This run uses the ASAP7 PDK with modified .lib files. The gates' delay, capacitance and power values were changed, so the results differ from those of the original ASAP7. The other PDK files (.lef, .gds, wire RC) are unchanged.

$ cat src/rtl/moving_average_param.sv
// rtl/moving_average_param.sv - parametrised boxcar / EMA moving averager with primed flag and flush
module moving_average_param #(
    parameter int DATA_W       = 10,
    parameter int LOG2_MAX_WIN = 4,
    parameter int SEL_W        = 3
) (
    input  logic              clk,
    input  logic              rst_n,
    input  logic              ena,
    input  logic              strobe_in,
    input  logic [DATA_W-1:0] data_in,
    input  logic [SEL_W-1:0]  win_sel,
    input  logic              mode,
    input  logic              clear,
    output logic [DATA_W-1:0] data_out,
    output logic              strobe_out,
    output logic              primed
);

    localparam int DEPTH = 1 << LOG2_MAX_WIN;
    localparam int ACC_W = DATA_W + LOG2_MAX_WIN;
    localparam int K_W   = $clog2(LOG2_MAX_WIN + 1);
    localparam int CNT_W = LOG2_MAX_WIN + 1;

    logic                    strobe_q;
    logic                    sample_evt;
    logic [K_W-1:0]          k_reg;
    logic [K_W-1:0]          k_eff;
    logic                    mode_reg;
    logic                    settings_chg;
    logic [31:0]             win_sel_ext;
    logic [CNT_W-1:0]        win_len;
    logic [ACC_W-1:0]        acc;
    logic [ACC_W-1:0]        acc_base;
    logic [ACC_W-1:0]        acc_next;
    logic [CNT_W-1:0]        count;
    logic [CNT_W-1:0]        count_base;
    logic [CNT_W-1:0]        count_next;
    logic [LOG2_MAX_WIN-1:0] wr_ptr;
    logic [LOG2_MAX_WIN-1:0] rd_ptr;
    logic [DATA_W-1:0]       hist [DEPTH];
    logic [DATA_W-1:0]       oldest;
    logic [DATA_W-1:0]       data_next;
    logic                    primed_next;

    assign sample_evt  = ena & strobe_in & ~strobe_q;
    assign win_sel_ext = 32'(win_sel);

    always_comb begin
        k_eff = K_W'(win_sel_ext);
        if (win_sel_ext > 32'(LOG2_MAX_WIN)) begin
            k_eff = K_W'(LOG2_MAX_WIN);
        end
    end

    assign settings_chg = (k_eff != k_reg) || (mode != mode_reg);
    assign win_len      = CNT_W'(1) << k_eff;

    // At the full window the slot leaving the window is the one about to be overwritten.
    assign rd_ptr = wr_ptr - win_len[LOG2_MAX_WIN-1:0];

    always_comb begin
        oldest     = settings_chg ? '0 : hist[rd_ptr];
        acc_base   = settings_chg ? '0 : acc;
        count_base = settings_chg ? '0 : count;
        if (mode) begin
            acc_next = acc_base - (acc_base >> k_eff) + ACC_W'(data_in);
        end else begin
            acc_next = acc_base + ACC_W'(data_in) - ACC_W'(oldest);
        end
        count_next = count_base;
        if (count_base != CNT_W'(DEPTH)) begin
            count_next = count_base + CNT_W'(1);
        end
        data_next   = DATA_W'(acc_next >> k_eff);
        primed_next = (count_next >= win_len);
    end

    always_ff @(posedge clk) begin
        if (!rst_n) begin
            strobe_q   <= 1'b0;
            strobe_out <= 1'b0;
            data_out   <= '0;
            primed     <= 1'b0;
            acc        <= '0;
            count      <= '0;
            wr_ptr     <= '0;
            k_reg      <= '0;
            mode_reg   <= 1'b0;
            for (int i = 0; i < DEPTH; i++) begin
                hist[i] <= '0;
            end
        end else begin
            strobe_q   <= strobe_in;
            strobe_out <= 1'b0;
            if (clear) begin
                // clear takes priority over a coincident sample event
                acc      <= '0;
                count    <= '0;
                primed   <= 1'b0;
                data_out <= '0;
                for (int i = 0; i < DEPTH; i++) begin
                    hist[i] <= '0;
                end
            end else if (sample_evt) begin
                k_reg      <= k_eff;
                mode_reg   <= mode;
                acc        <= acc_next;
                count      <= count_next;
                primed     <= primed_next;
                data_out   <= data_next;
                strobe_out <= 1'b1;
                if (settings_chg) begin
                    for (int i = 0; i < DEPTH; i++) begin
                        hist[i] <= '0;
                    end
                end
                hist[wr_ptr] <= data_in;
                wr_ptr       <= wr_ptr + 1'b1;
            end
        end
    end

endmodule

$ cat config.mk
export PLATFORM = asap7
export DESIGN_NAME = moving_average_param
export DESIGN_NICKNAME = d
export VERILOG_FILES = /design/src/rtl/moving_average_param.sv
export SDC_FILE = /design/constraint.sdc
export NUM_CORES = 1
export LEC_CHECK = 0
export ABC_CLOCK_PERIOD_IN_PS = 440
export BC_NLDM_LIB_FILES = /design/modified/asap7sc7p5t_AO_RVT_FF_nldm_211120.lib /design/modified/asap7sc7p5t_INVBUF_RVT_FF_nldm_220122.lib /design/modified/asap7sc7p5t_OA_RVT_FF_nldm_211120.lib /design/modified/asap7sc7p5t_SIMPLE_RVT_FF_nldm_211120.lib /design/modified/asap7sc7p5t_SEQ_RVT_FF_nldm_220123.lib
export BUFFER_PORTS_ARGS = -buffer_cell BUFx2_ASAP7_75t_R
export CAP_MARGIN = 10
export CORE_MARGIN = 1
export CORE_UTILIZATION = 40
export CORNER = BC
export DETAILED_ROUTE_END_ITERATION = 8
export PLACE_DENSITY = 0.66
export SYNTH_ARGS = -nofsm -noshare
export SYNTH_HDL_FRONTEND = slang
export SYNTH_SLANG_ARGS = --single-unit
$ cat constraint.sdc
# times in ps, capacitances in fF
create_clock -name clk -period 440 [get_ports clk]
set_input_delay 88 -clock clk [delete_from_list [all_inputs] [get_ports clk]]
set_output_delay 88 -clock clk [all_outputs]
set_load 3 [all_outputs]
$ cat asap7_excerpts/config.mk
# Some lines of asap7/config.mk
# The design's config.mk overrides what is set with ?=.
export DONT_USE_CELLS          = *x1p*_ASAP7* *xp*_ASAP7*
export DONT_USE_CELLS          += SDF* ICG*
export IO_PLACER_H             ?= M4
export IO_PLACER_V             ?= M5
export MIN_ROUTING_LAYER       ?= M2
export MIN_CLK_ROUTING_LAYER   ?= M4
export MAX_ROUTING_LAYER       ?= M7
$ cat asap7_excerpts/tech.lef
# Some lines of asap7/lef/asap7_tech_1x_201209.lef
LAYER M2
  TYPE ROUTING ;
  DIRECTION HORIZONTAL ;
  WIDTH 0.018 ;
  PITCH 0.045 0.036 ;
END M2
LAYER M3
  TYPE ROUTING ;
  DIRECTION VERTICAL ;
  PITCH 0.036 ;
  WIDTH 0.018 ;
END M3
LAYER M4
  TYPE ROUTING ;
  DIRECTION HORIZONTAL ;
  PITCH 0.048 ;
  WIDTH 0.024 ;
END M4
LAYER M5
  TYPE ROUTING ;
  DIRECTION VERTICAL ;
  PITCH 0.048 ;
  WIDTH 0.024 ;
END M5
LAYER M6
  TYPE ROUTING ;
  DIRECTION HORIZONTAL ;
  PITCH 0.064 ;
  WIDTH 0.032 ;
END M6
LAYER M7
  TYPE ROUTING ;
  DIRECTION VERTICAL ;
  PITCH 0.064 ;
  WIDTH 0.032 ;
  TYPE ROUTING ;
  DIRECTION VERTICAL ;
END M7
# Some lines of asap7/lef/asap7sc7p5t_28_R_1x_220121a.lef
SITE asap7sc7p5t
  CLASS CORE ;
  SIZE 0.054 BY 0.270 ;
END asap7sc7p5t
$ cat asap7_excerpts/setRC.tcl
# Some lines of asap7/setRC.tcl
# kohm/um and fF/um, for estimates until the routed wires are extracted.
set_layer_rc -layer M2 -resistance 4.62311E-02 -capacitance 1.84542E-01
set_layer_rc -layer M3 -resistance 3.63251E-02 -capacitance 1.53955E-01
set_layer_rc -layer M4 -resistance 2.03083E-02 -capacitance 1.89434E-01
set_layer_rc -layer M5 -resistance 1.93005E-02 -capacitance 1.71593E-01
set_layer_rc -layer M6 -resistance 1.18619E-02 -capacitance 1.76146E-01
set_layer_rc -layer M7 -resistance 1.25311E-02 -capacitance 1.47030E-01
set_wire_rc -signal -resistance 3.23151E-02 -capacitance 1.73323E-01
set_wire_rc -clock -resistance 5.13971E-02 -capacitance 1.44549E-01
$ cat asap7_excerpts/modified/cells.lib
/* modified .lib (not the original values) */
/* An excerpt, not the whole library; the values are the modified ones that the flow read. Cells:
   for some kinds of gate, the type with the most total area after synthesis (run 1). It also covers
   part of the worst setup path after layout (run 1). Delay tables are given for some arcs of that
   path, cut to the rows and columns near its slews and loads. Of an arc's conditions, only those
   that set its delay on the path are kept. Further tables are examples, with their first few index
   points only. All files have the units and conditions of the first. Other cells, attributes and
   tables are omitted. */
/* /design/modified/asap7sc7p5t_AO_RVT_FF_nldm_211120.lib (modified) */
library (asap7sc7p5t_AO_RVT_FF_nldm_211120) {
  delay_model : table_lookup;
  capacitive_load_unit (1,ff);
  leakage_power_unit : "1pW";
  time_unit : "1ps";
  voltage_unit : "1V";
  input_threshold_pct_fall : 50;
  input_threshold_pct_rise : 50;
  nom_voltage : 0.77;
  output_threshold_pct_fall : 50;
  output_threshold_pct_rise : 50;
  slew_lower_threshold_pct_fall : 10;
  slew_lower_threshold_pct_rise : 10;
  slew_upper_threshold_pct_fall : 90;
  slew_upper_threshold_pct_rise : 90;
  lu_table_template (delay_template_7x7_x1) {
    variable_1 : input_net_transition;
    variable_2 : total_output_net_capacitance;
  }
  power_lut_template (power_template_7x7_x1) {
    variable_1 : input_transition_time;
    variable_2 : total_output_net_capacitance;
  }
  cell (AO21x1_ASAP7_75t_R) {
    area : 0.08748;
    leakage_power () {
      value : 86.936;
    }
    pin (Y) {
      direction : output;
      function : "(A1 * A2) + (B)";
      max_capacitance : 46.08;
      internal_power () {
        related_pin : "B";
        when : "(!A1 * !A2)";
        rise_power (power_template_7x7_x1) {
          index_1 ("5, 10");
          index_2 ("0.72, 1.44, 2.88");
          values ( \
            "0.1283, 0.134336, 0.13957", \
            "0.122139, 0.127106, 0.132524" \
          );
        }
      }
    }
    pin (A1) {
      direction : input;
      capacitance : 0.626208;
      rise_capacitance : 0.626208;
      fall_capacitance : 0.617713;
    }
    pin (A2) {
      direction : input;
      capacitance : 0.640515;
      rise_capacitance : 0.640515;
      fall_capacitance : 0.640341;
    }
    pin (B) {
      direction : input;
      capacitance : 0.640808;
      rise_capacitance : 0.633086;
      fall_capacitance : 0.640808;
    }
  }
  cell (AO31x2_ASAP7_75t_R) {
    area : 0.23328;
    pin (Y) {
      direction : output;
      function : "(A1 * A2 * A3) + (B)";
      max_capacitance : 92.16;
      timing () {
        related_pin : "B";
        timing_sense : positive_unate;
        timing_type : combinational;
        when : "(A1 * A2 * !A3)";
        cell_rise (delay_template_7x7_x1) {
          index_1 ("5, 10, 20");
          index_2 ("1.44, 2.88");
          values ( \
            "10.7217, 12.5042", \
            "11.6078, 13.3289", \
            "13.4152, 15.172" \
          );
        }
      }
    }
    pin (A1) {
      direction : input;
      capacitance : 1.24898;
      rise_capacitance : 1.23244;
      fall_capacitance : 1.24898;
    }
    pin (A2) {
      direction : input;
      capacitance : 1.16925;
      rise_capacitance : 1.16925;
      fall_capacitance : 1.16759;
    }
    pin (A3) {
      direction : input;
      capacitance : 1.15908;
      rise_capacitance : 1.15908;
      fall_capacitance : 1.15749;
    }
    pin (B) {
      direction : input;
      capacitance : 1.00593;
      rise_capacitance : 1.00593;
      fall_capacitance : 1.00524;
    }
  }
}
/* /design/modified/asap7sc7p5t_INVBUF_RVT_FF_nldm_220122.lib (modified) */
library (asap7sc7p5t_INVBUF_RVT_FF_nldm_211120) {
  lu_table_template (delay_template_7x7_x1) {
    variable_1 : input_net_transition;
    variable_2 : total_output_net_capacitance;
  }
  cell (BUFx2_ASAP7_75t_R) {
    area : 0.0729;
    leakage_power () {
      value : 74.8016;
    }
    pin (Y) {
      direction : output;
      function : "A";
      max_capacitance : 92.16;
    }
    pin (A) {
      direction : input;
      capacitance : 0.594353;
      rise_capacitance : 0.594353;
      fall_capacitance : 0.594007;
    }
  }
  cell (BUFx3_ASAP7_75t_R) {
    area : 0.08748;
    pin (Y) {
      direction : output;
      function : "A";
      max_capacitance : 92.16;
      timing () {
        related_pin : "A";
        timing_sense : positive_unate;
        timing_type : combinational;
        cell_fall (delay_template_7x7_x1) {
          index_1 ("10, 20, 40, 80, 160");
          index_2 ("1.44, 2.88, 5.76, 11.52, 23.04");
          values ( \
            "6.8946, 7.7004, 9.0552, 11.455, 16", \
            "8.43675, 9.24065, 10.598, 13.0042, 17.5455", \
            "10.7285, 11.5968, 13.0143, 15.4679, 20.0307", \
            "13.9589, 14.8993, 16.3975, 18.9086, 23.5066", \
            "18.3822, 19.4226, 21.0734, 23.7223, 28.3482" \
          );
        }
      }
    }
    pin (A) {
      direction : input;
      capacitance : 0.714318;
      rise_capacitance : 0.714167;
      fall_capacitance : 0.714318;
    }
  }
  cell (INVx1_ASAP7_75t_R) {
    area : 0.04374;
    leakage_power () {
      value : 28.3761;
    }
    pin (Y) {
      direction : output;
      function : "!A";
      max_capacitance : 46.08;
      timing () {
        related_pin : "A";
        timing_sense : negative_unate;
        timing_type : combinational;
        cell_fall (delay_template_7x7_x1) {
          index_1 ("20, 40, 80");
          index_2 ("0.72, 1.44");
          values ( \
            "4.91132, 6.70573", \
            "6.17167, 8.59102", \
            "7.66003, 10.9065" \
          );
        }
      }
    }
    pin (A) {
      direction : input;
      capacitance : 0.779436;
      rise_capacitance : 0.779393;
      fall_capacitance : 0.779436;
    }
  }
}
/* /design/modified/asap7sc7p5t_OA_RVT_FF_nldm_211120.lib (modified) */
library (asap7sc7p5t_OA_RVT_FF_nldm_211120) {
  lu_table_template (delay_template_7x7_x1) {
    variable_1 : input_net_transition;
    variable_2 : total_output_net_capacitance;
  }
  cell (OA211x2_ASAP7_75t_R) {
    area : 0.11664;
    leakage_power () {
      value : 71.4155;
    }
    pin (Y) {
      direction : output;
      function : "(A1 * B * C) + (A2 * B * C)";
      max_capacitance : 92.16;
      timing () {
        related_pin : "A2";
        timing_sense : positive_unate;
        timing_type : combinational;
        cell_rise (delay_template_7x7_x1) {
          index_1 ("5, 10, 20");
          index_2 ("1.44, 2.88");
          values ( \
            "10.212, 11.7807", \
            "10.861, 12.4058", \
            "12.3905, 13.9248" \
          );
        }
      }
    }
    pin (A1) {
      direction : input;
      capacitance : 0.665634;
      rise_capacitance : 0.660066;
      fall_capacitance : 0.665634;
    }
    pin (A2) {
      direction : input;
      capacitance : 0.701615;
      rise_capacitance : 0.701182;
      fall_capacitance : 0.701615;
    }
    pin (B) {
      direction : input;
      capacitance : 0.537531;
      rise_capacitance : 0.537531;
      fall_capacitance : 0.529258;
    }
    pin (C) {
      direction : input;
      capacitance : 0.550131;
      rise_capacitance : 0.550131;
      fall_capacitance : 0.540145;
    }
  }
}
/* /design/modified/asap7sc7p5t_SIMPLE_RVT_FF_nldm_211120.lib (modified) */
library (asap7sc7p5t_SIMPLE_RVT_FF_nldm_250407) {
  lu_table_template (delay_template_7x7) {
    variable_1 : input_net_transition;
    variable_2 : total_output_net_capacitance;
  }
  power_lut_template (power_template_7x7) {
    variable_1 : input_transition_time;
    variable_2 : total_output_net_capacitance;
  }
  cell (AND2x2_ASAP7_75t_R) {
    area : 0.08748;
    cell_leakage_power : 107.84;
    leakage_power () {
      value : 107.84;
    }
    pin (Y) {
      direction : output;
      function : "(A * B)";
      max_capacitance : 92.16;
    }
    pin (A) {
      direction : input;
      capacitance : 0.616424;
      rise_capacitance : 0.616424;
      fall_capacitance : 0.604117;
    }
    pin (B) {
      direction : input;
      capacitance : 0.628942;
      rise_capacitance : 0.627992;
      fall_capacitance : 0.628942;
    }
  }
  cell (AND4x1_ASAP7_75t_R) {
    area : 0.10206;
    pin (Y) {
      direction : output;
      function : "(A * B * C * D)";
      max_capacitance : 46.08;
      timing () {
        related_pin : "B";
        timing_sense : positive_unate;
        timing_type : combinational;
        cell_fall (delay_template_7x7) {
          index_1 ("5, 10");
          index_2 ("1.44, 2.88");
          values ( \
            "10.5896, 13.4612", \
            "11.9645, 14.8468" \
          );
        }
      }
    }
    pin (A) {
      direction : input;
      capacitance : 0.716773;
      rise_capacitance : 0.715463;
      fall_capacitance : 0.716773;
    }
    pin (B) {
      direction : input;
      capacitance : 0.669106;
      rise_capacitance : 0.669106;
      fall_capacitance : 0.657614;
    }
    pin (C) {
      direction : input;
      capacitance : 0.667201;
      rise_capacitance : 0.667201;
      fall_capacitance : 0.654689;
    }
    pin (D) {
      direction : input;
      capacitance : 0.686761;
      rise_capacitance : 0.686761;
      fall_capacitance : 0.673454;
    }
  }
  cell (FAx1_ASAP7_75t_R) {
    area : 0.20412;
    cell_leakage_power : 197.785;
    leakage_power () {
      value : 197.785;
    }
    pin (CON) {
      direction : output;
      function : "(!A * !B) + (!A * !CI) + (!B * !CI)";
      max_capacitance : 46.08;
    }
    pin (SN) {
      direction : output;
      function : "(A * B * !CI) + (A * !B * CI) + (!A * B * CI) + (!A * !B * !CI)";
      max_capacitance : 46.08;
    }
    pin (A) {
      direction : input;
      capacitance : 2.4315;
      rise_capacitance : 2.4315;
      fall_capacitance : 2.42927;
    }
    pin (B) {
      direction : input;
      capacitance : 2.66796;
      rise_capacitance : 2.66406;
      fall_capacitance : 2.66796;
    }
    pin (CI) {
      direction : input;
      capacitance : 1.96504;
      rise_capacitance : 1.96236;
      fall_capacitance : 1.96504;
    }
  }
  cell (MAJx2_ASAP7_75t_R) {
    area : 0.13122;
    pin (Y) {
      direction : output;
      function : "(A * B) + (A * C) + (B * C)";
      max_capacitance : 92.16;
      timing () {
        related_pin : "A";
        timing_sense : positive_unate;
        timing_type : combinational;
        when : "(!B * C)";
        cell_rise (delay_template_7x7) {
          index_1 ("5, 10");
          index_2 ("1.44, 2.88");
          values ( \
            "11.8895, 13.729", \
            "12.9229, 14.7595" \
          );
        }
      }
    }
    pin (A) {
      direction : input;
      capacitance : 0.785506;
      rise_capacitance : 0.785506;
      fall_capacitance : 0.785142;
    }
    pin (B) {
      direction : input;
      capacitance : 1.48833;
      rise_capacitance : 1.47518;
      fall_capacitance : 1.48833;
    }
    pin (C) {
      direction : input;
      capacitance : 1.2817;
      rise_capacitance : 1.27867;
      fall_capacitance : 1.2817;
    }
  }
  cell (NAND2x1_ASAP7_75t_R) {
    area : 0.08748;
    cell_leakage_power : 58.4182;
    leakage_power () {
      value : 58.4182;
    }
    pin (Y) {
      direction : output;
      function : "(!A) + (!B)";
      max_capacitance : 46.08;
      timing () {
        related_pin : "A";
        timing_sense : negative_unate;
        timing_type : combinational;
        cell_rise (delay_template_7x7) {
          index_1 ("5, 10, 20");
          index_2 ("0.72, 1.44");
          values ( \
            "4.34277, 5.46403", \
            "5.26063, 6.38859", \
            "6.88481, 8.2269" \
          );
        }
      }
    }
    pin (A) {
      direction : input;
      capacitance : 1.14372;
      rise_capacitance : 1.14372;
      fall_capacitance : 1.10803;
    }
    pin (B) {
      direction : input;
      capacitance : 1.14538;
      rise_capacitance : 1.14368;
      fall_capacitance : 1.14538;
    }
  }
  cell (NOR2x1_ASAP7_75t_R) {
    area : 0.08748;
    cell_leakage_power : 51.3776;
    leakage_power () {
      value : 51.3776;
    }
    pin (Y) {
      direction : output;
      function : "(!A * !B)";
      max_capacitance : 46.08;
      timing () {
        related_pin : "A";
        timing_sense : negative_unate;
        timing_type : combinational;
        cell_rise (delay_template_7x7) {
          index_1 ("5, 10");
          index_2 ("0.72, 1.44");
          values ( \
            "6.0407, 7.72253", \
            "7.12574, 8.86125" \
          );
        }
      }
    }
    pin (A) {
      direction : input;
      capacitance : 1.08944;
      rise_capacitance : 1.05275;
      fall_capacitance : 1.08944;
    }
    pin (B) {
      direction : input;
      capacitance : 1.10419;
      rise_capacitance : 1.10419;
      fall_capacitance : 1.10223;
    }
  }
  cell (OR2x2_ASAP7_75t_R) {
    area : 0.08748;
    pin (Y) {
      direction : output;
      function : "(A) + (B)";
      max_capacitance : 92.16;
      timing () {
        related_pin : "B";
        timing_sense : positive_unate;
        timing_type : combinational;
        cell_fall (delay_template_7x7) {
          index_1 ("5, 10, 20");
          index_2 ("1.44, 2.88");
          values ( \
            "9.24825, 10.6432", \
            "10.0979, 11.4954", \
            "11.8246, 13.2142" \
          );
        }
      }
    }
    pin (A) {
      direction : input;
      capacitance : 0.706166;
      rise_capacitance : 0.690659;
      fall_capacitance : 0.706166;
    }
    pin (B) {
      direction : input;
      capacitance : 0.703612;
      rise_capacitance : 0.703612;
      fall_capacitance : 0.702909;
    }
  }
  cell (OR3x1_ASAP7_75t_R) {
    area : 0.08748;
    cell_leakage_power : 55.3331;
    leakage_power () {
      value : 55.3331;
    }
    pin (Y) {
      direction : output;
      function : "(A) + (B) + (C)";
      max_capacitance : 46.08;
      internal_power () {
        related_pin : "C";
        rise_power (power_template_7x7) {
          index_1 ("5, 10");
          index_2 ("0.72, 1.44");
          values ( \
            "0.540106, 0.557781", \
            "0.52666, 0.540715" \
          );
        }
      }
    }
    pin (A) {
      direction : input;
      capacitance : 0.804045;
      rise_capacitance : 0.804045;
      fall_capacitance : 0.802534;
    }
    pin (B) {
      direction : input;
      capacitance : 0.75422;
      rise_capacitance : 0.739796;
      fall_capacitance : 0.75422;
    }
    pin (C) {
      direction : input;
      capacitance : 0.79491;
      rise_capacitance : 0.77879;
      fall_capacitance : 0.79491;
    }
  }
  cell (XNOR2x2_ASAP7_75t_R) {
    area : 0.16038;
    cell_leakage_power : 191.413;
    leakage_power () {
      value : 191.413;
    }
    pin (Y) {
      direction : output;
      function : "(A * B) + (!A * !B)";
      max_capacitance : 92.16;
    }
    pin (A) {
      direction : input;
      capacitance : 1.23375;
      rise_capacitance : 1.22645;
      fall_capacitance : 1.23375;
    }
    pin (B) {
      direction : input;
      capacitance : 1.15635;
      rise_capacitance : 1.15635;
      fall_capacitance : 1.04677;
    }
  }
  cell (XOR2x2_ASAP7_75t_R) {
    area : 0.16038;
    pin (Y) {
      direction : output;
      function : "(A * !B) + (!A * B)";
      max_capacitance : 92.16;
      timing () {
        related_pin : "A";
        timing_sense : non_unate;
        timing_type : combinational;
        cell_rise (delay_template_7x7) {
          index_1 ("5, 10");
          index_2 ("1.44, 2.88, 5.76");
          values ( \
            "19.7156, 21.9221, 25.6782", \
            "20.9679, 23.178, 26.9333" \
          );
        }
      }
    }
    pin (A) {
      direction : input;
      capacitance : 1.13524;
      rise_capacitance : 1.04734;
      fall_capacitance : 1.13524;
    }
    pin (B) {
      direction : input;
      capacitance : 1.23318;
      rise_capacitance : 1.23318;
      fall_capacitance : 1.22573;
    }
  }
}
/* /design/modified/asap7sc7p5t_SEQ_RVT_FF_nldm_220123.lib (modified) */
library (asap7sc7p5t_SEQ_RVT_FF_nldm_220123) {
  lu_table_template (delay_template_7x7) {
    variable_1 : input_net_transition;
    variable_2 : total_output_net_capacitance;
  }
  power_lut_template (passive_power_template_7x1) {
    variable_1 : input_transition_time;
  }
  cell (DFFHQNx1_ASAP7_75t_R) {
    area : 0.2916;
    leakage_power () {
      value : 141.656;
    }
    pin (QN) {
      direction : output;
      function : "IQN";
      max_capacitance : 46.08;
      timing () {
        related_pin : "CLK";
        timing_sense : non_unate;
        timing_type : rising_edge;
        cell_rise (delay_template_7x7) {
          index_1 ("5, 10");
          index_2 ("0.72, 1.44");
          values ( \
            "29.7043, 32.6359", \
            "31.0885, 33.985" \
          );
        }
      }
    }
    pin (CLK) {
      direction : input;
      capacitance : 0.689053;
      rise_capacitance : 0.683033;
      fall_capacitance : 0.689053;
      internal_power () {
        when : "(!D * !QN)";
        fall_power (passive_power_template_7x1) {
          index_1 ("5, 10, 20");
          values ( \
            "0.759136, 0.753008, 0.747554" \
          );
        }
      }
    }
    pin (D) {
      direction : input;
      capacitance : 0.820182;
      rise_capacitance : 0.820182;
      fall_capacitance : 0.817418;
    }
    ff (IQN,IQNN) {
      clocked_on : "CLK";
      next_state : "!D";
    }
  }
}
The following results are with the modified .lib, not the original.
### After elaboration in Yosys (flattened, before gate mapping)

Memories as Yosys holds them, arrays and structs flattened.
Cells that the tools add are included.

| word-level totals | value |
|---|---|
| bits in registers | 40 |
| latch bits | 0 |
| bits in writable memories | 160 |
| ROM bits | 0 |
| input port bits | 19 |
| output and inout port bits | 12 |
| word-level logic and storage cells | 116 |
| memories kept | 1 |

| cells by class | value |
|---|---|
| $add $sub $neg | 7 |
| $mul | 0 |
| divide/modulo/power cells | 0 |
| magnitude comparators | 2 |
| equality and inequality tests | 3 |
| shift operators | 3 |
| muxes and demuxes | 51 |
| bitwise gates (word level) | 37 |
| reductions and logical operators | 3 |

Memories:

| name | words | bits a word | read ports | clocked after Yosys merged registers in | wr ports | RTL line | source |
|---|---|---|---|---|---|---|---|
| hist | 16 | 10 | 1 | 0 | 17 | 41 | `logic [DATA_W-1:0] hist [DEPTH];` |

Operator list:

| operator | number |
|---|---|
| $mux 10 | 33 |
| $or 1x1->1 | 32 |
| $add 14x10->14 | 2 |
| $mux 14 | 2 |
| $shr 14x3->10 | 1 |
| $shr 14x3->14 | 1 |
| $sub 14x10->14 | 1 |
| $sub 14x14->14 | 1 |
| $mux 1 | 13 |
| $mux 5 | 2 |
| $add 5x1->5 const B | 1 |
| $ge 5x5->1 | 1 |
| $ne 5x5->1 const B | 1 |
| $shl 1x3->5 const A | 1 |
| $add 4x1->4 const B | 1 |
| $sub 4x4->4 | 1 |
| $gt 3x3->1 const B | 1 |
| $mux 3 | 1 |
| $ne 3x3->1 | 1 |
| $not 1->1 | 3 |
| $and 1x1->1 | 2 |
| $reduce_and 2->1 | 1 |
| $reduce_or 2->1 | 1 |
| $logic_or 1x1->1 | 1 |
| $ne 1x1->1 | 1 |

### Longest topological paths before layout

Gate-level depths: netlist (run 1).

| depth | value |
|---|---|
| depth after elaboration | 10 |
| depth in mapped cells | 28 |
| depth with buffers taken out | 24 |

### Worst setup path after synthesis (run 1)

No wires, ideal clock.

| path | value |
|---|---|
| path kind | input-to-reg |
| start | input win_sel[2] |
| end | register data_out[8] |
| library setup time | 13.1 ps |
| data arrival time | 472.7 ps |
| setup slack | -45.8 ps |
| stages | 28 |
| cell sequence | BUFx2 -> BUFx2 -> BUFx2 -> OR3x1 -> FAx1 -> INVx1 -> BUFx2 -> BUFx2 -> BUFx2 -> BUFx2 -> OA211x2 -> OR3x1 -> AND3x1 -> OA21x2 -> FAx1 -> FAx1 -> INVx1 -> MAJx2 -> MAJx2 -> INVx1 -> MAJx2 -> AO221x1 -> OA21x2 -> OA211x2 -> XOR2x2 -> OA211x2 -> AO32x1 -> AO31x2 |

| on the way | value |
|---|---|
| word-level cells in the longest chain between the ends | 10 |
| elaborated cells on any way between the ends | 16 |

Ends and longest elaborated chain:

| what | RTL line | source |
|---|---|---|
| start: declaration | 12 | `input logic [SEL_W-1:0] win_sel,` |
| $gt 3x3->1 | 51 | `if (win_sel_ext > 32'(LOG2_MAX_WIN)) begin` |
| $mux 3 * | 51 |  |
| $ne 3x3->1 | 56 | `assign settings_chg = (k_eff != k_reg) \|\| (mode != mode_reg);` |
| $logic_or 1x1->1 | 56 |  |
| $mux 14 | 64 | `acc_base = settings_chg ? '0 : acc;` |
| $shr 14x3->14 | 67 | `acc_next = acc_base - (acc_base >> k_eff) + ACC_W'(data_in);` |
| $sub 14x14->14 | 67 |  |
| $add 14x10->14 | 67 |  |
| $mux 14 | 66 | `if (mode) begin` |
| $shr 14x3->10 * | 75 | `data_next = DATA_W'(acc_next >> k_eff);` |
| end signal: assignment | 111 | `data_out <= data_next;` |
| end: declaration | 15 | `output logic [DATA_W-1:0] data_out,` |

Every way passes the cells marked *; elsewhere a longest branch is shown, timed or not.
A chain may end at the register's enable or synchronous reset.

### Worst setup path in the final report (run 1)

Same ends and word-level chain as after synthesis.

### Cells and area after synthesis (run 1), for the excerpt's cell types

Instances and area:

| cell | number | area of all instances (µm²) |
|---|---|---|
| DFFHQNx1 | 200 | 58.320 |
| AO21x1 | 202 | 17.671 |
| OR3x1 | 145 | 12.685 |
| OA211x2 | 108 | 12.597 |
| INVx1 | 230 | 10.060 |
| BUFx2 | 129 | 9.404 |
| NAND2x1 | 101 | 8.835 |
| NOR2x1 | 74 | 6.474 |
| AND2x2 | 66 | 5.774 |
| XNOR2x2 | 25 | 4.010 |
| FAx1 | 17 | 3.470 |
| OR2x2 | 34 | 2.974 |
| XOR2x2 | 16 | 2.566 |
| AND4x1 | 24 | 2.449 |
| MAJx2 | 15 | 1.968 |
| AO31x2 | 8 | 1.866 |
| BUFx3 | 4 | 0.350 |
| other types (31) | 295 | 36.537 |
| total | 1693 | 198.011 |

### Worst setup path after layout (run 1), arc by arc

Loads are pin plus wire capacitance. Wire resistance can move a delay away from a plain table lookup.

| launch | value |
|---|---|
| path kind | input-to-reg |
| arrival at the input port | 88.0 ps |

Arc by arc:

| cell | pins | edges | wire delay to the input (ps) | input transition (ps) | load (fF) | arc delay (ps) |
|---|---|---|---|---|---|---|
| BUFx2 | A -> Y | fall -> fall | 0.1 | 0.2 | 2.64 | 6.7 |
| OR3x2 | C -> Y | fall -> fall | 0.2 | 5.2 | 1.93 | 14.4 |
| OR2x2 | B -> Y | fall -> fall | 0.3 | 6.8 | 2.71 | 10.7 |
| FAx1 | B -> CON | fall -> rise | 0.2 | 6.6 | 2.66 | 18.1 |
| FAx1 | CON -> SN | rise -> fall | 0.0 | 32.1 | 0.81 | 9.3 |
| BUFx3 | A -> Y | fall -> fall | 0.1 | 15.7 | 2.61 | 8.3 |
| BUFx6f | A -> Y | fall -> fall | 0.3 | 4.3 | 34.28 | 7.4 |
| BUFx3 | A -> Y | fall -> fall | 18.3 | 58.3 | 13.15 | 16.8 |
| OR2x2 | B -> Y | fall -> fall | 1.8 | 15.1 | 0.76 | 10.3 |
| AO21x1 | B -> Y | fall -> fall | 0.1 | 3.6 | 1.70 | 10.8 |
| AND4x1 | B -> Y | fall -> fall | 0.3 | 7.7 | 1.49 | 11.4 |
| AOI21x1 | B -> Y | fall -> rise | 0.1 | 8.3 | 3.05 | 8.9 |
| (+4 left out) | -- | -- | -- | -- | -- | -- |
| INVx1 | A -> Y | rise -> fall | 0.1 | 27.6 | 0.89 | 5.8 |
| MAJx2 | A -> Y | fall -> fall | 0.1 | 7.1 | 1.44 | 13.7 |
| MAJx2 | C -> Y | fall -> fall | 0.1 | 6.5 | 1.64 | 14.3 |
| INVx1 | A -> Y | fall -> rise | 0.2 | 7.0 | 0.87 | 4.1 |
| MAJx2 | A -> Y | rise -> rise | 0.0 | 5.0 | 2.71 | 13.3 |
| AO221x1 | B2 -> Y | rise -> rise | 0.6 | 9.6 | 3.03 | 15.4 |
| OA21x2 | A1 -> Y | rise -> rise | 0.2 | 14.6 | 0.92 | 9.5 |
| OA211x2 | A2 -> Y | rise -> rise | 0.1 | 3.9 | 1.11 | 9.7 |
| XOR2x2 | A -> Y | rise -> rise | 0.1 | 4.9 | 0.77 | 18.6 |
| OA211x2 | A2 -> Y | rise -> rise | 0.1 | 5.8 | 2.72 | 11.4 |
| AO32x1 | A1 -> Y | rise -> rise | 0.6 | 8.6 | 1.07 | 11.6 |
| AO31x2 | B -> Y | rise -> rise | 0.1 | 7.4 | 0.94 | 10.5 |

| at the end point | value |
|---|---|
| data arrival time | 429.4 ps |
| required time | 461.5 ps |
| setup slack | 32.1 ps |

The following results are with the modified .lib, not the original.
==> results of run 1 <==
==> cell usage in the layout, fill, tap and decap left out, drive strengths merged <==
| master | Yosys | layout |
|---|---|---|
| AO32 | 21 | 21 |
| XNOR2 | 31 | 31 |
| AOI22 | 5 | 5 |
| CKINVDC | 0 | 6 |
| OA33 | 1 | 1 |
| FA | 17 | 17 |
| AO31 | 8 | 8 |
| NAND2 | 101 | 101 |
| AO211 | 3 | 3 |
| AO33 | 2 | 2 |
| OA31 | 3 | 3 |
| NOR3 | 4 | 4 |
| OR4 | 14 | 14 |
| AND2 | 67 | 67 |
| OA221 | 1 | 1 |
| OA22 | 1 | 1 |
| AOI21 | 15 | 15 |
| OR2 | 34 | 34 |
| AND4 | 24 | 24 |
| AO22 | 44 | 44 |
| XOR2 | 17 | 17 |
| OA21 | 45 | 45 |
| AND3 | 50 | 50 |
| INV | 231 | 237 |
| OR3 | 147 | 147 |
| AND5 | 4 | 4 |
| AO221 | 14 | 14 |
| BUF | 135 | 111 |
| AOI221 | 7 | 7 |
| OAI22 | 2 | 2 |
| OAI21 | 18 | 18 |
| NOR2 | 76 | 76 |
| NAND3 | 7 | 7 |
| MAJ | 15 | 15 |
| OR5 | 4 | 4 |
| OA211 | 108 | 108 |
| AOI211 | 13 | 13 |
| DFFHQN | 200 | 200 |
| AO21 | 204 | 204 |
==> cells by family (layout without fill, tap and decap cells) <==
kind of cell             count (synthesis)  count (layout)  share of synthesized area [%]
AND/OR/NAND/NOR                        532             532                           24.4
AO/OA/AOI/OAI                          515             515                           29.3
buffers and inverters                  366             354                           10.2
flip-flops                             200             200                           29.5
XOR/XNOR                                48              48                           3.94
adder cells (fa/ha/maj)                 32              32                           2.75
==> final cells by class <==
class / count / area, sq um
fillers: 2390 / 282
multi-input cells: 1127 / 120
flip-flops and latches: 200 / 58.3
inverters: 231 / 10.1
repair buffers: 92 / 7.96
clock buffers: 19 / 5.77
well taps: 164 / 4.78
clock inverters: 12 / 2.64
==> power breakdown <==
group	internal [uW]	switching [uW]	leakage, uW	total (uW)
sequential	727	5.56	0.0310	732
clock	455	383	0.00613	839
combinational	270	270	0.0965	540
==> metal layers <==
metal	routed length (um)	vias to the layer above
M1	-	5752
M2	1840	8475
M3	2500	949
M4	423	80
M5	92	0
M6	0	0
M7	0	-
==> how the worst max path moves through the flow <==
stage,end,slack (ps),depth (start not counted)
2_1_floorplan,data_out[8]$_SDFFE_PP0P_,-23,25
6_report,data_out[8]$_SDFFE_PP0P_,32,27
3_5_place_dp,data_out[7]$_SDFFE_PP0P_,6,24
4_1_cts,data_out[7]$_SDFFE_PP0P_,39,24
3_3_place_gp,data_out[7]$_SDFFE_PP0P_,11,24
5_1_grt,data_out[7]$_SDFFE_PP0P_,24,24
==> worst max-delay path, stage by stage <==
cell and delay (ps):
BUFx2 7, OR3x2 14, OR2x2 11, FAx1 27, BUFx3 8, BUFx6f 7
BUFx3 17, OR2x2 10, AO21x1 11, AND4x1 11, AOI21x1 9, OA22x2 11
NAND2x1 4, AND2x2 13, FAx1 17, INVx1 6, MAJx2 14, MAJx2 14
INVx1 4, MAJx2 13, AO221x1 15, OA21x2 10, OA211x2 10, XOR2x2 19
OA211x2 11, AO32x1 12, AO31x2 11
==> metrics by stage <==
| step | power, uW | TNS [ps] | util (%) | hold WS, ps |
|---|---|---|---|---|
| floorplan | 1220 | -138 | - | 31.4 |
| global placement | 1280 | 0 | 40.9 | 32.5 |
| detailed placement | 1290 | 0 | 40.9 | 32.7 |
| CTS | 2120 | 0 | 42.6 | 33.0 |
| global route | 2150 | 0 | 42.6 | 33.8 |
| finish | 2110 | 0 | 42.6 | 32.7 |
==> impl_results.md, run 1 <==
- Seq/Total Area, Yosys: 29.5%
- Top-count cell post-synth: INVx1
- DRC: 0
- Tightest Pin Transition: 140 ps
- Clock root cell: BUFx8
- Max Slew Vio Count: 0
- CP Launch Type: primary input
- WHS Endpoint: data_out[1]$_SDFFE_PP0P_
- Die width: 24.2 um
- Final ANT Viol Nets: 0
- I/O pin cnt: 31
- RSZ-0062 raised after global routing: false
- Total number of vias: 15300
- Postcts setup bufs: 0
- H-tree depth: 4
- Setup-failing EPs final: 0
- Initial core utilization: 40.3%
- Antenna diodes: 0
- Top cell type by total area after synthesis: DFFHQNx1
- Pre-CTS setup slack: 5.94 ps
- Share of cells above drive strength 1: 27.5%
- Clock Path Buffers: 2
- Clock latency on the worst-skew pair: 34 ps
- Cell Area, Placed: 201 sq um
- Slew margin rel.: 56.2%
- Gr ovfl total: 0
- Post-DP HPWL: 3.39 mm
- Final RePlAce weighted congestion: 0.601
- Max_cap viols: 0
- M4 Use GR: 1.64%
- Min-delay src: data_out[1]$_SDFFE_PP0P_
- Fin cells: 1845
- Vias per std cell: 8.27
- Port bufs: 30
- Biggest register: hist
- Leakage power: 0.134 uW
- Worst-path fanout max: 38
- Peak supply drop: 5360 uV
- Grt M2 use: 22.8%
- Synth area leaders: DFFHQNx1 (29%), AO21x1 (8.9%), OR3x1 (6.4%)
- Final min period: 408 ps
- Commonest cells post-synth: INVx1 (230), AO21x1 (202), DFFHQNx1 (200)
- Reg2reg setup slack: 57 ps
- First-pass GRT wire length: 7.34 mm
- First drt pass iteration count: 6
- PnR worst setup slack: 32.1 ps
- Die area: 588 sq um
- Total Routing Usage GR: 9.89%
- Hold Path Stages: 1
- Synth Flop Type: DFFHQNx1
- M3 usage: 21.2%
- Drt wl/cell: 2.63 um
- Async SR Flop Fraction: 0%
- Final WL: 4.85 mm
- TritonCTS buffer count: 17
- Final cycle utilization of the critical path: 92.7%
- CTS tree: done
- PD cells: 10100 nW/um^2
- Reg-to-Reg Start: wr_ptr[1]$_SDFFE_PN0P_
- WS Path Type: primary input to flip-flop
- Worst Path Required: 462 ps
- Layout net count: 1705
- Library cells used by synthesis: 48
- Final hold violation count: 0
- Core Area: 491 sq um
- Syn nets: 1729
- Crit. Startpoint: win_sel[2]
- Crit end category: flip-flop
- DR iter-0 viols: 410
- Post-synthesis cell area: 198 sq um
- Cell row count: 82
- Biggest regs: hist: 160 flops, acc: 14 flops, data_out: 10 flops
- Arrival time worst endpoint: 429 ps
- Design area: 209 sq um
- Vias in the first global route: 13300
- Syn Inst Count: 1693
- Outcome: finished, final reports clean
- Post-synth top area share: 29.5%
- R2R Path End: data_out[8]$_SDFFE_PP0P_
- Layout Area Growth over Synthesis: 5.65%
- Max Clk Rate: 2450 MHz
- Mean Syn Cell Area: 0.117 sq um
- Worst R2R Path Depth: 25
- Max FFs per register: 160
- Yosys warnings: 1
- Clock transition at the registers of the reported paths: 7 ps
- Clock sink count: 200
- Cts hold-fix bufs: 0
- PostCTS Resize Cnt: 0
- Placed Cells: 1814
- Global route hottest layer: M2
- Synth Register Bits: 200
- Worst Clk Skew: 6.29 ps
- Largest net degree at the start of global routing: 39
- DIE HEIGHT: 24.2 um
- Worst hold path type: flip-flop to flip-flop
(Power assumes the default switching activity.)
==> run 2: changes to the inputs <==
--- a/config.mk
+++ b/config.mk
@@ -5,6 +5,7 @@
 export SDC_FILE = /design/constraint.sdc
 export NUM_CORES = 1
 export LEC_CHECK = 0
+export ABC_AREA = 1
 export ABC_CLOCK_PERIOD_IN_PS = 440
 export BC_NLDM_LIB_FILES = /design/modified/asap7sc7p5t_AO_RVT_FF_nldm_211120.lib /design/modified/asap7sc7p5t_INVBUF_RVT_FF_nldm_220122.lib /design/modified/asap7sc7p5t_OA_RVT_FF_nldm_211120.lib /design/modified/asap7sc7p5t_SIMPLE_RVT_FF_nldm_211120.lib /design/modified/asap7sc7p5t_SEQ_RVT_FF_nldm_220123.lib
 export BUFFER_PORTS_ARGS = -buffer_cell BUFx2_ASAP7_75t_R
The following results are with the modified .lib, not the original.
==> run 2 against run 1 <==
Synthesized cell count up 4.1%. Critical endpoint unchanged. Wire length up 2.5%. Via count up 3.1%. Clock power up 7.7%. Highest routed layer unchanged. Clock skew up 6.8 ps. Cell count up 3.1%. Fmax up 4.8%. Largest power group unchanged.
==> impl_results.md, run 2 <==
- Peak supply drop: 7470 uV
- Max Slew Vio Count: 0
- WS Path Type: primary input to flip-flop
- Max FFs per register: 160
- First-pass GRT wire length: 7.70 mm
- Vias in the first global route: 14100
- WHS Endpoint: hist[2][7]$_SDFFCE_PN0P_
- Synth Register Bits: 200
- Drt wl/cell: 2.61 um
- Postcts setup bufs: 0
- Hold Path Stages: 2
- H-tree depth: 4
- Clock latency on the worst-skew pair: 38 ps
- Min-delay src: hist[2][7]$_SDFFCE_PN0P_
- Worst-path fanout max: 21
- Final min period: 389 ps
- Max Clk Rate: 2570 MHz
- CP Launch Type: primary input
- Total Routing Usage GR: 10.0%
- Adder-Cell Fraction of Synth Area: 1.71%
- R2R Path End: data_out[8]$_SDFFE_PP0P_
- Fin Setup TNS: 0 ps
- Top cell type by total area after synthesis: DFFHQNx1
- Post-synthesis compound-gate area fraction: 41.1%
- Seq/Total Area, Yosys: 28.7%
- Post-DP HPWL: 3.41 mm
- Worst Clk Skew: 13.1 ps
- Syn Inst Count: 1762
- DR iter-0 viols: 417
- Post-synthesis simple-gate area fraction: 16.1%
- Synth Flop Type: DFFHQNx1
- Reg-to-Reg Start: wr_ptr[0]$_SDFFE_PN0P_
- Vias per std cell: 8.27
- DR WL M4: 513 um
- Finished Core Util: 42.5%
- Post-synth top area share: 28.7%
- First drt pass iteration count: 4
- Top Layer Used: M5
- PD cells: 9890 nW/um^2
- Commonest cells after routing, fill and taps aside: INVx1 (320), DFFHQNx1 (200), AOI21x1 (196)
- Antenna diodes: 0
- Layout Area Growth over Synthesis: 5.43%
- Reg2reg setup slack: 63 ps
- Largest family of logic cells by synthesized area: compound AO/OA/AOI/OAI gates
- Async SR Flop Fraction: 0%
- M3 WL: 2.53 mm
- Pre-CTS setup slack: 20.7 ps
- Final cycle utilization of the critical path: 88.4%
- Commonest non-fill, non-tap cell in the layout: INVx1
- Post-synthesis cell area: 203 sq um
- Library cells used by synthesis: 38
- Port bufs: 30
- Clock root cell: BUFx8
- Clock Path Buffers: 2
- Yosys warnings: 1
- Initial core utilization: 40.3%
- Die width: 24.5 um
- Worst hold path type: flip-flop to flip-flop
- Biggest regs: hist: 160 flops, acc: 14 flops, data_out: 10 flops
- Final RePlAce weighted congestion: 0.589
- Total power: 2120 uW
- Final hold violation count: 0
- Total number of vias: 15700
- Die area: 602 sq um
- Setup-failing EPs final: 0
- Final ANT Viol Nets: 0
- TritonCTS buffer count: 17
- Mean Syn Cell Area: 0.115 sq um
- Clock transition at the registers of the reported paths: 8 ps
- Leakage power: 0.119 uW
- Core Area: 503 sq um
- Synth area leaders: DFFHQNx1 (29%), AOI21x1 (11%), AO32x1 (9.6%)
- Placed Cells: 1871
- Xor and xnor area share after synthesis: 0.718%
- Final WL: 4.97 mm
- Share of cells above drive strength 1: 15.8%
- Largest net degree at the start of global routing: 50
- Tightest Pin Transition: 199 ps
- Fin cells: 1903
- Worst R2R Path Depth: 24
- PnR worst setup slack: 50.9 ps
- Arrival time worst endpoint: 414 ps
- Clock sink count: 200
- Max_cap viols: 0
- Cell row count: 83
- Layout net count: 1760
- Cts hold-fix bufs: 0
- Syn nets: 1798
- I/O pin cnt: 31
- Commonest cells post-synth: INVx1 (321), DFFHQNx1 (200), AOI21x1 (196)
- DRC: 0
- Outcome: finished, final reports clean
- Top-count cell post-synth: INVx1
- RSZ-0062 raised after global routing: false
- DIE HEIGHT: 24.5 um
- Crit end category: flip-flop
- Worst Path Required: 465 ps
- PostCTS Resize Cnt: 0
- Gr ovfl total: 0
- Biggest register: hist
- Wl on M2: 1.85 mm
- CTS tree: done
- Slew margin rel.: 37.8%
==> run 2: cell count changes after synthesis, sizes merged, moves of 31 or more <==
cell,change
AO32,+146
AO21,-72
NOR2,-31
AND3,-42
AND2,-45
OA21,+52
OAI21,+122
INV,+96
OR3,-144
OA211,-97
AOI21,+181
AO22,-42
NAND2,+87
==> run 2: cell type report <==
| class | count | area [sq um] |
|---|---|---|
| repair buffers | 65 | 5.48 |
| inverters | 327 | 14.5 |
| well taps | 166 | 4.84 |
| fillers | 2485 | 289 |
| multi-input cells | 1113 | 121 |
| clock buffers | 19 | 5.98 |
| clock inverters | 13 | 3.86 |
| flip-flops and latches | 200 | 58.3 |
==> run 2: logic make-up (layout without fill, tap and decap cells) <==
kind of cell | count (synthesis) | in the layout
buffers and inverters | 449 | 424
adder cells (fa/ha/maj) | 17 | 17
flip-flops | 200 | 200
AND/OR/NAND/NOR | 330 | 330
XOR/XNOR | 9 | 9
AO/OA/AOI/OAI | 757 | 757
==> run 2: worst max-delay path by stage <==
| stage | endpoint | cells past startpoint | slack, ps | startpoint |
|---|---|---|---|---|
| detailed placement | data_out[7]$_SDFFE_PP0P_ | 30 | 21 | win_sel[2] |
| global placement | data_out[7]$_SDFFE_PP0P_ | 30 | 22 | win_sel[2] |
| CTS | data_out[7]$_SDFFE_PP0P_ | 30 | 54 | win_sel[2] |
| floorplan | data_out[6]$_SDFFE_PP0P_ | 32 | 0.5 | win_sel[2] |
| finish | data_out[8]$_SDFFE_PP0P_ | 26 | 51 | win_sel[1] |
| global route | data_out[6]$_SDFFE_PP0P_ | 26 | 41 | win_sel[1] |
==> run 2: layer usage <==
metal / vias to the layer above / global-route usage, %
M7: - / 0
M6: 0 / 0
M5: 0 / 1.74
M4: 70 / 2.47
M3: 954 / 21.0
M2: 8773 / 23.3
M1: 5932 / -
==> run 2: through the flow <==
stage,hold slack (ps),cell area (sq um)
after floorplan,32.1,204
after global placement,32.4,204
after detailed placement,32.6,204
after CTS,32.8,214
after global routing,33.3,214
final,32.8,214
==> run 2: worst max-delay path: stages <==
cell,delay (ps)
BUFx2,10
INVx1,12
NAND2x1,12
FAx1,36
BUFx6f,11
INVx8,6
AO21x1,12
AO21x1,9
AO32x1,13
AO21x1,10
AOI21x1,8
FAx1,45
FAx1,17
INVx1,8
AND3x1,12
OA21x2,11
INVx1,5
AOI21x1,6
OAI21x1,10
OAI21x1,10
AOI21x1,8
OAI21x1,7
AO21x1,11
NAND2x1,7
AOI21x1,5
AOI21x1,5
==> run 2: where the power goes <==
part / leakage (uW) / switching (uW) / internal (uW)
sequential: 0.0310 / 5.54 / 727
combinational: 0.0811 / 298 / 184
clock: 0.00670 / 411 / 493
total: 0.119 / 714 / 1400
==> run 3: changes to the inputs <==
--- a/config.mk
+++ b/config.mk
@@ -6,7 +6,7 @@
 export NUM_CORES = 1
 export LEC_CHECK = 0
 export ABC_AREA = 1
-export ABC_CLOCK_PERIOD_IN_PS = 440
+export ABC_CLOCK_PERIOD_IN_PS = 369
 export BC_NLDM_LIB_FILES = /design/modified/asap7sc7p5t_AO_RVT_FF_nldm_211120.lib /design/modified/asap7sc7p5t_INVBUF_RVT_FF_nldm_220122.lib /design/modified/asap7sc7p5t_OA_RVT_FF_nldm_211120.lib /design/modified/asap7sc7p5t_SIMPLE_RVT_FF_nldm_211120.lib /design/modified/asap7sc7p5t_SEQ_RVT_FF_nldm_220123.lib
 export BUFFER_PORTS_ARGS = -buffer_cell BUFx2_ASAP7_75t_R
 export CAP_MARGIN = 10
@@ -14,7 +14,7 @@
 export CORE_UTILIZATION = 40
 export CORNER = BC
 export DETAILED_ROUTE_END_ITERATION = 8
-export PLACE_DENSITY = 0.66
+export PLACE_DENSITY = 0.64
 export SYNTH_ARGS = -nofsm -noshare
 export SYNTH_HDL_FRONTEND = slang
 export SYNTH_SLANG_ARGS = --single-unit
==> constraint.sdc (replaced) <==
# times in ps, capacitances in fF
create_clock -name clk -period 369 [get_ports clk]
set_input_delay 73.8 -clock clk [delete_from_list [all_inputs] [get_ports clk]]
set_output_delay 73.8 -clock clk [all_outputs]
set_load 3 [all_outputs]
The following results are with the modified .lib, not the original.
==> run 3 against run 2 <==
Sequential share of layout area shrank 0.64 points. Critical path depth up 2. Clock power rose by 14%. Register-to-register slack worse by 27 ps. Sequential cell count unchanged. Wire length is 2.2% higher. Utilization is 1.0 points higher. Combinational power is 28% higher. Largest power group unchanged.
==> impl_results.md, run 3 (same netlist as run 2, synthesis figures left out) <==
- Outcome: finished, final reports clean
- Biggest register: hist
- Max Clk Rate: 2890 MHz
- Cell Area, Placed: 211 sq um
- Final WL: 5.08 mm
- Slowest CP cell: FAx1
- Commonest cells after routing, fill and taps aside: INVx1 (318), DFFHQNx1 (200), AOI21x1 (196)
- TritonCTS buffer count: 17
- Biggest regs: hist: 160 flops, acc: 14 flops, data_out: 10 flops
- PD cells: 11500 nW/um^2
- Hold_ws: 32.8 ps
- Worst Path Required: 389 ps
- Setup-failing EPs final: 0
- Largest net degree at the start of global routing: 44
- Peak supply drop: 5590 uV
- Slowest stage delay, CP: 44 ps
- Leakage power: 0.125 uW
- Crit. Startpoint: win_sel[2]
- Total Routing Usage GR: 10.2%
- Gr ovfl total: 0
- Drt wl/cell: 2.58 um
- Reg-to-Reg Start: wr_ptr[1]$_SDFFE_PN0P_
- Crit end category: flip-flop
- Die width: 24.5 um
- Antenna diodes: 0
- Clock latency on the worst-skew pair: 36 ps
- Total power: 2530 uW
- Cts hold-fix bufs: 0
- First-pass GRT wire length: 7.75 mm
- Slew margin rel.: 51.5%
- WS Path Type: primary input to flip-flop
- Vias in the first global route: 14200
- Total number of vias: 16000
- H-tree depth: 4
- Final hold violation count: 0
- CP Launch Type: primary input
- PostCTS Resize Cnt: 0
- Arrival time worst endpoint: 367 ps
- Port bufs: 30
- Postcts setup bufs: 0
- Post-DP HPWL: 3.55 mm
- Worst-path fanout max: 11
- Final min period: 347 ps
- Fin Setup TNS: 0 ps
- Vias per std cell: 8.13
- DRC: 0
- Max FFs per register: 160
- RSZ-0062 raised after global routing: false
- Final RePlAce weighted congestion: 0.582
- CP bufs+invs: 7
- DR iter-0 viols: 304
- Initial core utilization: 40.3%
- CTS tree: done
- Fin cells: 1973
- Max Slew Vio Count: 0
- Layout net count: 1830
- Tightest Pin Transition: 155 ps
- DIE HEIGHT: 24.5 um
- First drt pass iteration count: 4
- Clock sink count: 200
- CP most frequent cell: AOI21x1
- Max_cap viols: 0
- I/O pin cnt: 31
- Layout Area Growth over Synthesis: 7.99%
- Core Area: 503 sq um
- Die area: 602 sq um
- Clock transition at the registers of the reported paths: 8 ps
- Clock root cell: BUFx8
- Share of cells above drive strength 1: 19.3%
- Design area: 219 sq um
- Placed Cells: 1941
- CP top delay family: compound AO/OA/AOI/OAI gates
- Worst Clk Skew: 8.83 ps
- Clock Path Buffers: 2
- Worst hold path type: flip-flop to flip-flop
- Min-delay src: hist[10][7]$_SDFFCE_PN0P_
- Cell row count: 83
- Final ANT Viol Nets: 0
- Final cycle utilization of the critical path: 93.9%
- Commonest non-fill, non-tap cell in the layout: INVx1
## run 3: cell types whose count changed in the layout (fill, tap and decap cells not counted), moves of 2 or more
| cell | before | now |
|---|---|---|
| BUFx3 | 31 | 96 |
| BUFx6f | 4 | 10 |
| CKINVDCx5p33 | 3 | 0 |
| CKINVDCx10 | 4 | 2 |
| CKINVDCx6p67 | 3 | 1 |
| CKINVDCx8 | 0 | 2 |
| INVx1 | 320 | 318 |
| INVx2 | 3 | 5 |
| INVx3 | 3 | 5 |
| INVx5 | 0 | 2 |
## run 3: worst paths after layout
path / to / slack, ps / cells after the start
max: data_out[8]$_SDFFE_PP0P_ / 22 / 28
min: hist[10][7]$_SDFFCE_PN0P_ / 33 / 2
max reg2reg: data_out[8]$_SDFFE_PP0P_ / 36 / 24
min reg2reg: hist[10][7]$_SDFFCE_PN0P_ / 33 / 2
## run 3: power breakdown
part	internal (uW)	switching, uW	total, uW	leakage, uW
logic	255	364	619	0.0872
clock network	569	463	1030	0.00638
registers	869	6.09	875	0.0310
total	1690	834	2530	0.125
## run 3: worst reg2reg max path, stage by stage, from the launching register on
cell and delay, ps:
DFFHQNx1 44, INVx1 18, FAx1 27, BUFx3 12
INVx8 9, AO21x1 10, AO21x1 9, AO32x1 12
AO21x1 11, AOI21x1 9, FAx1 45, FAx1 17
INVx1 8, AND3x1 12, OA21x2 11, INVx2 4
AOI21x1 6, OAI21x1 8, OAI21x1 9, AOI21x1 8
OAI21x1 8, AO21x1 11, NAND2x1 6, AOI21x1 5
AOI21x1 6
## run 3: per-layer routing
layer | up-vias | share of wire (%) | wire, um | global-route usage (%)
M1 | 6071 | - | - | -
M2 | 9019 | 38 | 1940 | 23.7
M3 | 901 | 52 | 2620 | 21.6
M4 | 56 | 9.0 | 456 | 2.09
M5 | 2 | 1.2 | 59 | 1.64
M6 | 0 | 0 | 0 | 0
M7 | - | 0 | 0 | 0
## run 3: final cells by class
cell class	count	area, sq um
clock inverter	12	2.39
fill	2547	284
tap	166	4.84
timing repair buffer	135	12.0
multi-input combinational	1113	121
clock buffer	20	6.07
inverter	327	14.6
sequential	200	58.3
## run 3: per-stage QoR
step	util, %	worst slack, ps
2_1_floorplan	-	-43.0
3_5_place_dp	41.9	-7.61
5_1_grt	43.6	12.8
6_report	43.6	22.5
4_1_cts	43.6	25.7
3_3_place_gp	41.9	-7.28
